File: src/rtl/fifo_reader.sv
// -----------------------------------------------------------------------------
// fifo_reader
//
// Burst reader that pulls a programmed number of words out of a synchronous
// FIFO (one-cycle read latency) and delivers them on a valid/ready stream
// through a 2-entry output buffer. Read strobes are throttled so that the
// buffer plus the word in flight can never exceed two entries. This allows
// one word per cycle when downstream is ready.
//
// Optional feature: define FIFO_READER_TIMEOUT_EN to compile in the
// empty-stall watchdog. When it fires, the burst is aborted after delivering
// the words already fetched. The watchdog limit is set by TIMEOUT_CYCLES.
// -----------------------------------------------------------------------------
module fifo_reader #(
    parameter int DATA_WIDTH     = 32,
    parameter int LEN_WIDTH      = 8,
    parameter int TIMEOUT_CYCLES = 64
) (
    input  logic                  clk,
    input  logic                  rst,

    input  logic                  start,
    input  logic [LEN_WIDTH-1:0]  burst_len,
    output logic                  busy,
    output logic                  done,
    output logic                  timeout,
    output logic [LEN_WIDTH-1:0]  remaining,

    output logic                  fifo_cs,
    output logic                  fifo_rd_en,
    input  logic [DATA_WIDTH-1:0] fifo_data_out,
    input  logic                  fifo_empty,

    output logic                  m_valid,
    output logic [DATA_WIDTH-1:0] m_data,
    input  logic                  m_ready
);

    typedef enum logic [1:0] {
        ST_IDLE,
        ST_RUN,
        ST_FLUSH,
        ST_DONE
    } state_e;

    // Control state
    state_e                state_q,     state_d;
    logic [LEN_WIDTH-1:0]  issue_cnt_q, issue_cnt_d;
    logic [LEN_WIDTH-1:0]  remaining_q, remaining_d;
    logic                  timeout_q,   timeout_d;

    // Datapath state: one word in flight from the FIFO plus a 2-entry buffer
    logic                  inflight_q,  inflight_d;
    logic [DATA_WIDTH-1:0] buf_q [2];
    logic [DATA_WIDTH-1:0] buf_d [2];
    logic                  wr_ptr_q,    wr_ptr_d;
    logic                  rd_ptr_q,    rd_ptr_d;
    logic [1:0]            buf_cnt_q,   buf_cnt_d;

    logic                  strobe;
    logic                  pop;
    logic [2:0]            projected;
    logic                  stall_limit;

    assign pop       = m_valid && m_ready;

    // Occupancy the buffer will have once the current in-flight word lands and
    // the current handshake (if any) retires. A strobe is only allowed while
    // this is below 2, so the word it fetches always has a free slot.
    assign projected = 3'(buf_cnt_q) + 3'(inflight_q) - 3'(pop);

    // Read strobe: only in RUN, with data available, words left to issue and
    // room downstream. Held off while rst is asserted so nothing is popped
    // from the FIFO during a reset cycle.
    assign strobe = (state_q == ST_RUN) && !rst && !fifo_empty &&
                    (issue_cnt_q != '0) && (projected < 3'd2) && !stall_limit;

`ifdef FIFO_READER_TIMEOUT_EN
    localparam int STALL_W = $clog2(TIMEOUT_CYCLES + 1);

    logic [STALL_W-1:0] stall_cnt_q, stall_cnt_d;

    assign stall_limit = (stall_cnt_q == STALL_W'(TIMEOUT_CYCLES));

    // Stall watchdog: counts RUN cycles that want to issue but cannot.
    always_comb begin
        stall_cnt_d = stall_cnt_q;
        if (state_q != ST_RUN || strobe) begin
            stall_cnt_d = '0;
        end else if (issue_cnt_q != '0 && !stall_limit) begin
            stall_cnt_d = stall_cnt_q + STALL_W'(1);
        end
    end

    // Stall watchdog register.
    always_ff @(posedge clk) begin
        if (rst) begin
            stall_cnt_q <= '0;
        end else begin
            stall_cnt_q <= stall_cnt_d;
        end
    end
`else
    assign stall_limit = 1'b0;
`endif

    // Output buffer bookkeeping: land the in-flight word, retire handshakes.
    always_comb begin
        // NOTE: every signal gets a default first so no path leaves it unassigned (no latches).
        buf_d      = buf_q;
        wr_ptr_d   = wr_ptr_q;
        rd_ptr_d   = rd_ptr_q;
        inflight_d = strobe;
        buf_cnt_d  = buf_cnt_q + 2'(inflight_q) - 2'(pop);
        if (inflight_q) begin
            buf_d[wr_ptr_q] = fifo_data_out;
            wr_ptr_d        = ~wr_ptr_q;
        end
        if (pop) begin
            rd_ptr_d = ~rd_ptr_q;
        end
    end

    // FSM next-state and burst counters.
    always_comb begin
        state_d     = state_q;
        issue_cnt_d = issue_cnt_q;
        remaining_d = remaining_q;
        timeout_d   = timeout_q;

        if (pop) begin
            remaining_d = remaining_q - LEN_WIDTH'(1);
        end

        case (state_q)
            ST_IDLE: begin
                if (start) begin
                    issue_cnt_d = burst_len;
                    remaining_d = burst_len;
                    timeout_d   = 1'b0;
                    state_d     = (burst_len == '0) ? ST_DONE : ST_RUN;
                end
            end
            ST_RUN: begin
                if (strobe) begin
                    issue_cnt_d = issue_cnt_q - LEN_WIDTH'(1);
                end
                if (stall_limit) begin
                    timeout_d = 1'b1;
                    state_d   = ST_FLUSH;
                end else if (issue_cnt_d == '0) begin
                    state_d = ST_FLUSH;
                end
            end
            ST_FLUSH: begin
                if (!inflight_q && buf_cnt_q == 2'd0) begin
                    state_d = ST_DONE;
                end
            end
            ST_DONE: begin
                state_d = ST_IDLE;
            end
            default: begin
                state_d = ST_IDLE;
            end
        endcase
    end

    // State register with synchronous reset; an in-flight word is dropped.
    always_ff @(posedge clk) begin
        // NOTE: sequential state uses non-blocking assignments so every flop samples pre-edge values.
        if (rst) begin
            state_q     <= ST_IDLE;
            issue_cnt_q <= '0;
            remaining_q <= '0;
            timeout_q   <= 1'b0;
            inflight_q  <= 1'b0;
            wr_ptr_q    <= 1'b0;
            rd_ptr_q    <= 1'b0;
            buf_cnt_q   <= 2'd0;
            // NOTE: the 2-entry buffer is reset on purpose because m_data must read 0 out of reset.
            buf_q       <= '{default: '0};
        end else begin
            state_q     <= state_d;
            issue_cnt_q <= issue_cnt_d;
            remaining_q <= remaining_d;
            timeout_q   <= timeout_d;
            inflight_q  <= inflight_d;
            wr_ptr_q    <= wr_ptr_d;
            rd_ptr_q    <= rd_ptr_d;
            buf_cnt_q   <= buf_cnt_d;
            buf_q       <= buf_d;
        end
    end

    // Outputs are pure decodes of registered state plus the strobe.
    assign busy       = (state_q != ST_IDLE);
    assign done       = (state_q == ST_DONE);
    assign timeout    = timeout_q;
    assign remaining  = remaining_q;
    assign fifo_cs    = strobe;
    assign fifo_rd_en = strobe;
    assign m_valid    = (buf_cnt_q != 2'd0);
    assign m_data     = buf_q[rd_ptr_q];

endmodule

File: config.mk
export PLATFORM = ihp-sg13g2
export DESIGN_NAME = fifo_reader
export DESIGN_NICKNAME = d
export VERILOG_FILES = /design/src/rtl/fifo_reader.sv
export SDC_FILE = /design/constraint.sdc
export NUM_CORES = 1
export LEC_CHECK = 0
export BUFFER_PORTS_ARGS = -buffer_cell sg13g2_buf_2
export CAP_MARGIN = 5
export CORE_MARGIN = 20
export CORE_UTILIZATION = 40
export CTS_CLUSTER_SIZE = 7
export DETAILED_ROUTE_END_ITERATION = 16
export PLACE_DENSITY = 0.67
export SLEW_MARGIN = 40
export SYNTH_ARGS = -nofsm -noshare
export SYNTH_HDL_FRONTEND = slang
export SYNTH_SLANG_ARGS = --single-unit
File: constraint.sdc
create_clock -name clk -period 1.6 [get_ports clk]
set_input_delay 0.16 -clock clk [delete_from_list [all_inputs] [get_ports clk]]
set_output_delay 0.16 -clock clk [all_outputs]
set_load 0.01 [all_outputs]
* Yosys cells after proc, flatten, opt, wreduce, memory -nomap -nowiden *
Cells that the tools add are included.

cells by class
  add/sub/neg operators = 6
  order comparisons = 4
  eq/ne operators = 6
  mux-type cells = 18
  bitwise gates (word level) = 4
  reduce and logical (&&, ||, !) cells = 20

operator list
  kind                                                                   count
  32-bit 2-to-1 mux                                                      4
  64-bit bitwise mux                                                     1
  8-bit 2-to-1 mux                                                       6
  32-bit demux with 1-bit select                                         1
  8-bit zero test                                                        2
  8-bit one-hot mux with 2 select lines                                  1
  8-bit by 1-bit subtractor with 8-bit output, second input constant     2
  2-bit 2-to-1 mux                                                       4
  2-bit one-hot mux with 4 select lines                                  1
  8-bit nonzero test                                                     1
  1-bit logical AND                                                      7
  2-bit nonzero test                                                     3
  2-bit equality test, second input constant                             2
  2-bit greater-or-equal comparator, second input constant               2
  2-bit zero test                                                        2
  2-bit inequality test, second input constant                           2
  1-bit inverter with 2-bit output                                       2
  2-bit by 1-bit adder with 3-bit output                                 1
  1-bit zero test                                                        3
  3-bit by 2-bit < comparator with 1-bit output, second input constant   1
  3-bit AND reduction                                                    1
  3-bit by 1-bit subtractor with 3-bit output                            1
  2-bit by 1-bit adder with 2-bit output                                 1
  2-bit by 1-bit equality test with 1-bit output, second input constant  1
  other kinds (5)                                                        6

word-level totals
  register bits = 87
  input bits = 45
  output and inout bits = 46
  logic and storage cells = 67

* Depth between registers and ports, before layout *
Gate-level depths: netlist of run 1.

  depth after elaboration = 10
  mapped depth = 8

* Worst setup path after synthesis of run 1 *
Ideal clock, no wire load.

  kind = register to register
  start = register issue_cnt_q[1]
  end = register state_q[1]
  setup time = 0.117 ns
  data arrival time = 1.043 ns
  slack = 0.441 ns
  cell stages (with the launch flop) = 8
  cells stage by stage = dfrbpq_1 -> nor4_2 -> nor2b_1 -> nand4_1 -> buf_2 -> xor2_1 -> and4_1 -> a21o_1

on the way
  cells in the longest elaborated chain, start to end = 8

RTL lines
  item                                                                                 line  text
  from (decl)                                                                          48    logic [LEN_WIDTH-1:0] issue_cnt_q, issue_cnt_d;
  from (signal assigned)                                                               185   issue_cnt_q <= issue_cnt_d;
  branches (longest 3 deep; another with 8-bit by 1-bit subtractor with 8-bit output)  -
  8-bit 2-to-1 mux *                                                                   145   if (strobe) begin
  8-bit 2-to-1 mux *                                                                   135   case (state_q)
  8-bit zero test *                                                                    151   end else if (issue_cnt_d == '0) begin
  2-bit by 1-bit inequality test with 1-bit output (no source line) *                  -
  3-bit AND reduction (no source line) *                                               -
  to (signal assigned)                                                                 184   state_q <= state_d;
  to (decl)                                                                            47    state_e state_q, state_d;

Every way passes the cells marked *. The select of a mux whose other input is x is not followed.
A chain may end at the register's enable or synchronous reset.

* Worst setup path after layout of run 1 *
  start = register state_q[1]
  end = output port fifo_cs

on the way
  cells in the longest elaborated chain, start to end = 5

RTL lines
  item                                            line  text
  2-bit by 1-bit equality test with 1-bit output  75    assign strobe = (state_q == ST_RUN) && !rst && !fifo_empty &&
  1-bit logical AND (3 in series)                 75
  1-bit logical AND                               76    (issue_cnt_q != '0) && (projected < 3'd2) && !stall_limit;
  to (decl)                                       29    output logic fifo_cs,

Every way passes these cells.

==> results.py, run 1 <==
metrics = {
    "final_layout": {
        "drive_gt1_share_pct": 17.0,
        "final_cell_area_um2": 10200,
        "nets": 726,
        "area.growth.synth_to_final_pct": 27.8,
        "antenna_cells": 0,
    },
    "grt": {
        "grt_pass1_wl_mm": 26.0,
        "track_usage_pct": 6.87,
        "grt_pass1_vias": 3967,
        "antenna_found_initial": 0,
        "grt-ovfl-total": 0,
        "grt_max_degree": 17,
    },
    "floorplan": {
        "core_area_um2": 19200,
        "num_rows": 36,
        "initial_core_util_pct": 41.6,
        "num_io_pins": 91,
        "nWellTaps": 0,
        "dieArea_um2": 32900,
        "die_x_um": 181,
        "die_y_um": 181,
    },
    "sta": {
        "drv_fanout": 1,
        "max_slew_margin_pct": 82.2,
        "maxSlewViolCount": 0,
        "holdWs_ns": 0.0425,
        "final.setup.tns_ns": 0,
        "finalSetupViolCount": 0,
        "finClkSkew_ns": 0.00343,
        "min_period_over_period_pct": 90.8,
        "rsz0062_at_grt": "no",
        "period_needed_ns": 1.45,
        "fmax_mhz": 689,
        "hold_viol_final": 0,
        "worst_pin_slew_ns": 0.447,
    },
    "setup_path": {
        "path_max_fanout": 7,
        "cp_slowest_cell": "dfrbpq_1",
        "cp_cell_sequence": "nand2b_2 > nor3_2 > nand3_1 > a21oi_1 > buf_2",
        "r2r_end": "state_q[1]",
        "ff2ff_setup_slack_ns": 0.24,
        "endpoint_kind": "primary output",
        "cp_data_arrival_time_ns": 1.29,
        "crit_required_ns": 1.44,
        "r2r_start": "issue_cnt_q[1]",
        "startpoint_type": "flip-flop",
        "worstSetupPathType": "flip-flop to primary output",
        "reg2regPathDepth": 6,
        "startpoint": "state_q[1]",
        "critical_path.max_stage_delay_ns": 0.22,
        "worstSetupEndpoint": "fifo_cs",
    },
    "placed_design": {
        "dpl_cell_area_um2": 9420,
        "portBuffers": 89,
        "gp_congestion": 0.526,
        "dpl.hpwl_mm": 13.1,
    },
    "synthesis": {
        "synth_mux_area_share_pct": 7.26,
        "syn_area_um2": 8000,
        "synth.largest_area_cell": "dfrbpq_1",
        "synth_compound_area_share_pct": 12.6,
        "yosysWarnings": 1,
        "synth-seq-cells": 87,
        "synth_xor_area_share_pct": 1.45,
        "avgSynthCellArea_um2": 16.5,
        "synth_comb_area_leader": "simple AND/OR/NAND/NOR gates",
        "synth_area_leaders": "dfrbpq_1 (53%), nand2_1 (13%), a21oi_1 (9.4%), mux2_1 (7.3%), buf_1 (2.9%)",
        "synth_cells": 485,
        "synthFlopType": "dfrbpq_1",
        "synth.distinct_cells": 35,
        "yosysTopAreaCellShare_pct": 53.3,
        "synth-simple-area-share_pct": 20.9,
        "synth-seq-area-share_pct": 53.3,
    },
    "job": {
        "drv_cap": 0,
    },
    "clock_tree": {
        "cts_hold_buf": 0,
        "clock_path_buffers": 2,
        "cts_tree": "built",
        "post_cts_resized": 0,
        "path_clk_slew_ns": 0.03,
        "clock-root-buffer": "buf_8",
        "htreeDepth": 4,
        "clk_latency_ns": 0.29,
        "postCtsSetupBuffers": 0,
        "cts.sinks": 87,
        "cts_buffers": 17,
    },
    "detailed_routing": {
        "first_pass_iters": 4,
        "dr_total_vias": 3762,
        "wl_mm": 16.5,
        "wl_per_cell_um": 23.9,
        "drt_iter0_markers": 152,
        "routed_via_density": 5.47,
        "ant_nets": 0,
        "post-route-drc-count": 0,
    },
    "power_and_ir_drop": {
        "vdd_drop_max_mv": 13.4,
        "power.leakage_nw": 609,
        "powerDensity_nw_per_um2": 576,
        "total_power_mw": 5.89,
    },
    "run_status": {
        "violations": "fanout limit",
        "outcome": "finished, violations left",
    },
    "worst_hold_path": {
        "hold_class": "primary input to flip-flop",
    },
}
==> cells by family (layout without fill, tap and decap cells) <==
group	count (synthesis)	count (layout)
buffers and inverters	45	162
DFF	87	87
xor gates and xnor gates	8	8
other	2	88
AOI/OAI and AO/OA	109	109
muxes	32	32
and+or+nand+nor	202	202
==> worst max-delay path, delay by kind of cell (launching register included) <==
| kind | cells | cell delay (ns) |
|---|---|---|
| simple gates | 3 | 0.47 |
| flops | 1 | 0.22 |
| compound gates | 1 | 0.17 |
| buf+inv | 1 | 0.13 |
==> metal layers <==
| metal | GRT usage [%] | wire [um] | share of wire [%] | vias up |
|---|---|---|---|---|
| Metal5 | 0 | 0 | 0 | - |
| Metal4 | 0 | 194 | 1.2 | 0 |
| Metal3 | 11.1 | 7320 | 44 | 50 |
| Metal2 | 17.1 | 8940 | 54 | 1702 |
| Metal1 | - | - | - | 2010 |
==> cells in the mapped netlist, types with 8 or more instances <==
cell and number:
o21ai_1 21, buf_1 32, nand2_1 140, a21oi_1 83, inv_1 8, nor2_1 13
mux2_1 32, dfrbpq_1 87, nor2b_1 8
==> final cells by class <==
type	instances	area [um2]
Clock buffer	17	749
Timing Repair Buffer	128	1100
Tie cell	88	639
Clock inverter	9	49.0
Inverter	8	43.5
Multi-Input combinational cell	351	3380
Fill cell	1110	8980
Sequential cell	87	4260
==> flip-flops by register name (all words and copies together) (netlist names) <==
name	cells
inflight_q	1
issue_cnt_q	8
buf_cnt_q	2
state_q	2
buf_q	64
rd_ptr_q	1
remaining	8
wr_ptr_q	1
==> report_power, final <==
group / internal [mW] / total [mW] / switching (mW)
registers: 3.11 / 3.18 / 0.0749
logic: 0.215 / 0.503 / 0.288
clock network: 1.51 / 2.20 / 0.692
total: 4.83 / 5.89 / 1.05
==> through the flow <==
step	setup WS [ns]	instances	utilization, %
2_1_floorplan	0.441	571	-
3_3_place_gp	0.292	662	49.1
3_5_place_dp	0.290	662	49.1
4_1_cts	0.129	688	53.2
5_1_grt	0.0211	688	53.2
6_report	0.148	688	53.2
==> how the worst min path moves through the flow <==
stage | start | endpoint | slack, ns | cells after the start
floorplan | fifo_data_out[0] | buf_q[0] | 0.27 | 2
global placement | buf_q[43] | buf_q[43] | 0.29 | 2
detailed placement | buf_q[43] | buf_q[43] | 0.29 | 2
CTS | fifo_data_out[1] | buf_q[33] | 0.02 | 3
global route | fifo_data_out[11] | buf_q[43] | 0.02 | 3
finish | fifo_data_out[12] | buf_q[44] | 0.04 | 3
==> cells in the final DEF (no fill, tap or decap), types with 8 or more instances in the layout <==
cell and instances:
nand2_1 140, buf_2 92, dfrbpq_1 87, tiehi 87, a21oi_1 83, buf_1 36
mux2_1 32, o21ai_1 21, inv_1 17, buf_16 16, nor2_1 13, nor2b_1 8
(Power assumes the default switching activity.)
==> run 2: changes to the inputs <==
--- a/config.mk
+++ b/config.mk
@@ -5,7 +5,7 @@
 export SDC_FILE = /design/constraint.sdc
 export NUM_CORES = 1
 export LEC_CHECK = 0
-export BUFFER_PORTS_ARGS = -buffer_cell sg13g2_buf_2
+export BUFFER_PORTS_ARGS = -buffer_cell sg13g2_buf_4
 export CAP_MARGIN = 5
 export CORE_MARGIN = 20
 export CORE_UTILIZATION = 40
==> run 2 against run 1 <==
- the run still ends with fanout limit unresolved
- critical path type unchanged
- clock power about the same
- setup slack got worse by 0.038 ns
- largest cell class unchanged
- global-route usage rose by 0.13 points
- count of clock-buffer cells in the layout is the same
==> results.py, run 2 (synthesis gave the netlist of run 1 again) <==
metrics = {
    "final_layout": {
        "nets": 728,
        "antenna_cells": 0,
        "drive_gt1_share_pct": 17.2,
        "final_cell_area_um2": 10700,
        "area.growth.synth_to_final_pct": 34.2,
        "largest_register": "buf_q",
        "layout_common_cells": "nand2_1 (140), buf_4 (89), dfrbpq_1 (87), tiehi (87), a21oi_1 (83)",
        "largest_reg_flops": 64,
        "final_common_cell": "nand2_1",
        "final_cells": 690,
        "fillers": 1080,
    },
    "clock_tree": {
        "cts.sinks": 87,
        "cts_tree": "built",
        "clock-root-buffer": "buf_8",
        "htreeDepth": 4,
        "clk_latency_ns": 0.30,
        "clock_path_buffers": 2,
        "cts_buffers": 17,
        "path_clk_slew_ns": 0.03,
    },
    "floorplan": {
        "core_area_um2": 19200,
        "num_rows": 36,
        "initial_core_util_pct": 41.6,
        "die_y_um": 181,
        "die_x_um": 181,
        "num_io_pins": 91,
        "dieArea_um2": 32900,
        "nWellTaps": 0,
    },
    "power_and_ir_drop": {
        "power.leakage_nw": 592,
        "powerDensity_nw_per_um2": 554,
        "vdd_drop_max_mv": 8.49,
        "total_power_mw": 5.94,
    },
    "grt": {
        "grt_pass1_wl_mm": 26.3,
        "grt-ovfl-total": 0,
        "grt_pass1_vias": 3946,
        "grt_max_degree": 17,
        "track_usage_pct": 7.00,
        "antenna_found_initial": 0,
    },
    "sta": {
        "fmax_mhz": 671,
        "finalSetupViolCount": 0,
        "worst_pin_slew_ns": 0.308,
        "min_period_over_period_pct": 93.1,
        "maxSlewViolCount": 0,
        "hold_viol_final": 0,
        "rsz0062_at_grt": "no",
        "period_needed_ns": 1.49,
        "drv_fanout": 1,
        "max_slew_margin_pct": 87.7,
        "finClkSkew_ns": 0.00516,
        "holdWs_ns": 0.0300,
        "final.setup.tns_ns": 0,
    },
    "setup_path": {
        "cp_cell_sequence": "nand2b_2 > nor3_2 > nand3_1 > a21oi_1 > buf_4",
        "cp_data_arrival_time_ns": 1.33,
        "endpoint_kind": "primary output",
        "critical_path.max_stage_delay_ns": 0.22,
        "cpLargestDelayFamily": "simple AND/OR/NAND/NOR gates",
        "critPathBufInv": 1,
        "worstSetupPathType": "flip-flop to primary output",
        "cp_slowest_cell": "dfrbpq_1",
        "crit_required_ns": 1.44,
        "path_max_fanout": 7,
        "startpoint_type": "flip-flop",
    },
    "run_status": {
        "outcome": "finished, violations left",
        "violations": "fanout limit",
    },
    "placed_design": {
        "dpl.hpwl_mm": 13.2,
        "dpl_cell_area_um2": 9920,
        "gp_congestion": 0.533,
        "dp.cells": 663,
        "portBuffers": 89,
    },
    "detailed_routing": {
        "post-route-drc-count": 0,
        "drt_iter0_markers": 132,
        "ant_nets": 0,
        "drt-metal2-wl_mm": 9.08,
        "dr_total_vias": 3732,
        "wl_per_cell_um": 24.3,
        "wl_metal4_um": 217,
        "routed_via_density": 5.41,
        "first_pass_iters": 4,
        "metal3RoutedLength_mm": 7.43,
        "wl_mm": 16.7,
    },
    "job": {
        "drv_cap": 0,
    },
    "worst_hold_path": {
        "hold_class": "primary input to flip-flop",
    },
}
## run 2: metrics by stage
stage,utilization [%],worst slack (ns)
floorplan,-,0.441
global placement,51.6,0.302
detailed placement,51.6,0.300
CTS,55.8,0.0947
global route,55.9,0.0225
finish,55.9,0.110
## run 2: repair_timing
item | CTS | global route
hold buffers | 0 | 1
endpoints found under the hold margin | 0 | 1
gates resized for setup | 0 | 0
setup buffers | 0 | 0
## run 2: routing by layer
metal	track usage, %	share of wire, %	up-vias
Metal1	-	-	2013
Metal5	0	0	-
Metal4	0	1.3	0
Metal2	17.8	54	1667
Metal3	11.0	44	52
## run 2: final cells by class
cell class	count	area (um2)	share of cell area, %
Sequential cell	87	4260	39.7
Inverter	8	43.5	0.406
Clock buffer	17	749	6.98
Multi-Input combinational cell	351	3380	31.5
Tie cell	88	639	5.95
Timing Repair Buffer	130	1610	15.0
Clock inverter	9	49.0	0.457
## run 2: report_power, final
part           total, mW  internal (mW)  switching, mW
Clock               2.20           1.51          0.685
Combinational      0.560          0.271          0.289
Sequential          3.18           3.11         0.0798
## run 2: path summary, 6_finish.rpt
kind	startpoint	end	slack, ns	cells past startpoint
worst max register to register	issue_cnt_q[1]	state_q[1]	0.26	6
worst max-delay path	state_q[1]	fifo_cs	0.11	5
worst min-delay path	rst	buf_q[56]	0.03	2
worst min register to register	buf_q[29]	buf_q[29]	0.29	2
## run 2: worst register-to-register path: stages (launching register included)
cell and delay, ns:
dfrbpq_1 0.23, nor4_2 0.19, nor2b_1 0.14, nand4_1 0.24, xor2_1 0.13, and4_1 0.19, a21o_1 0.11
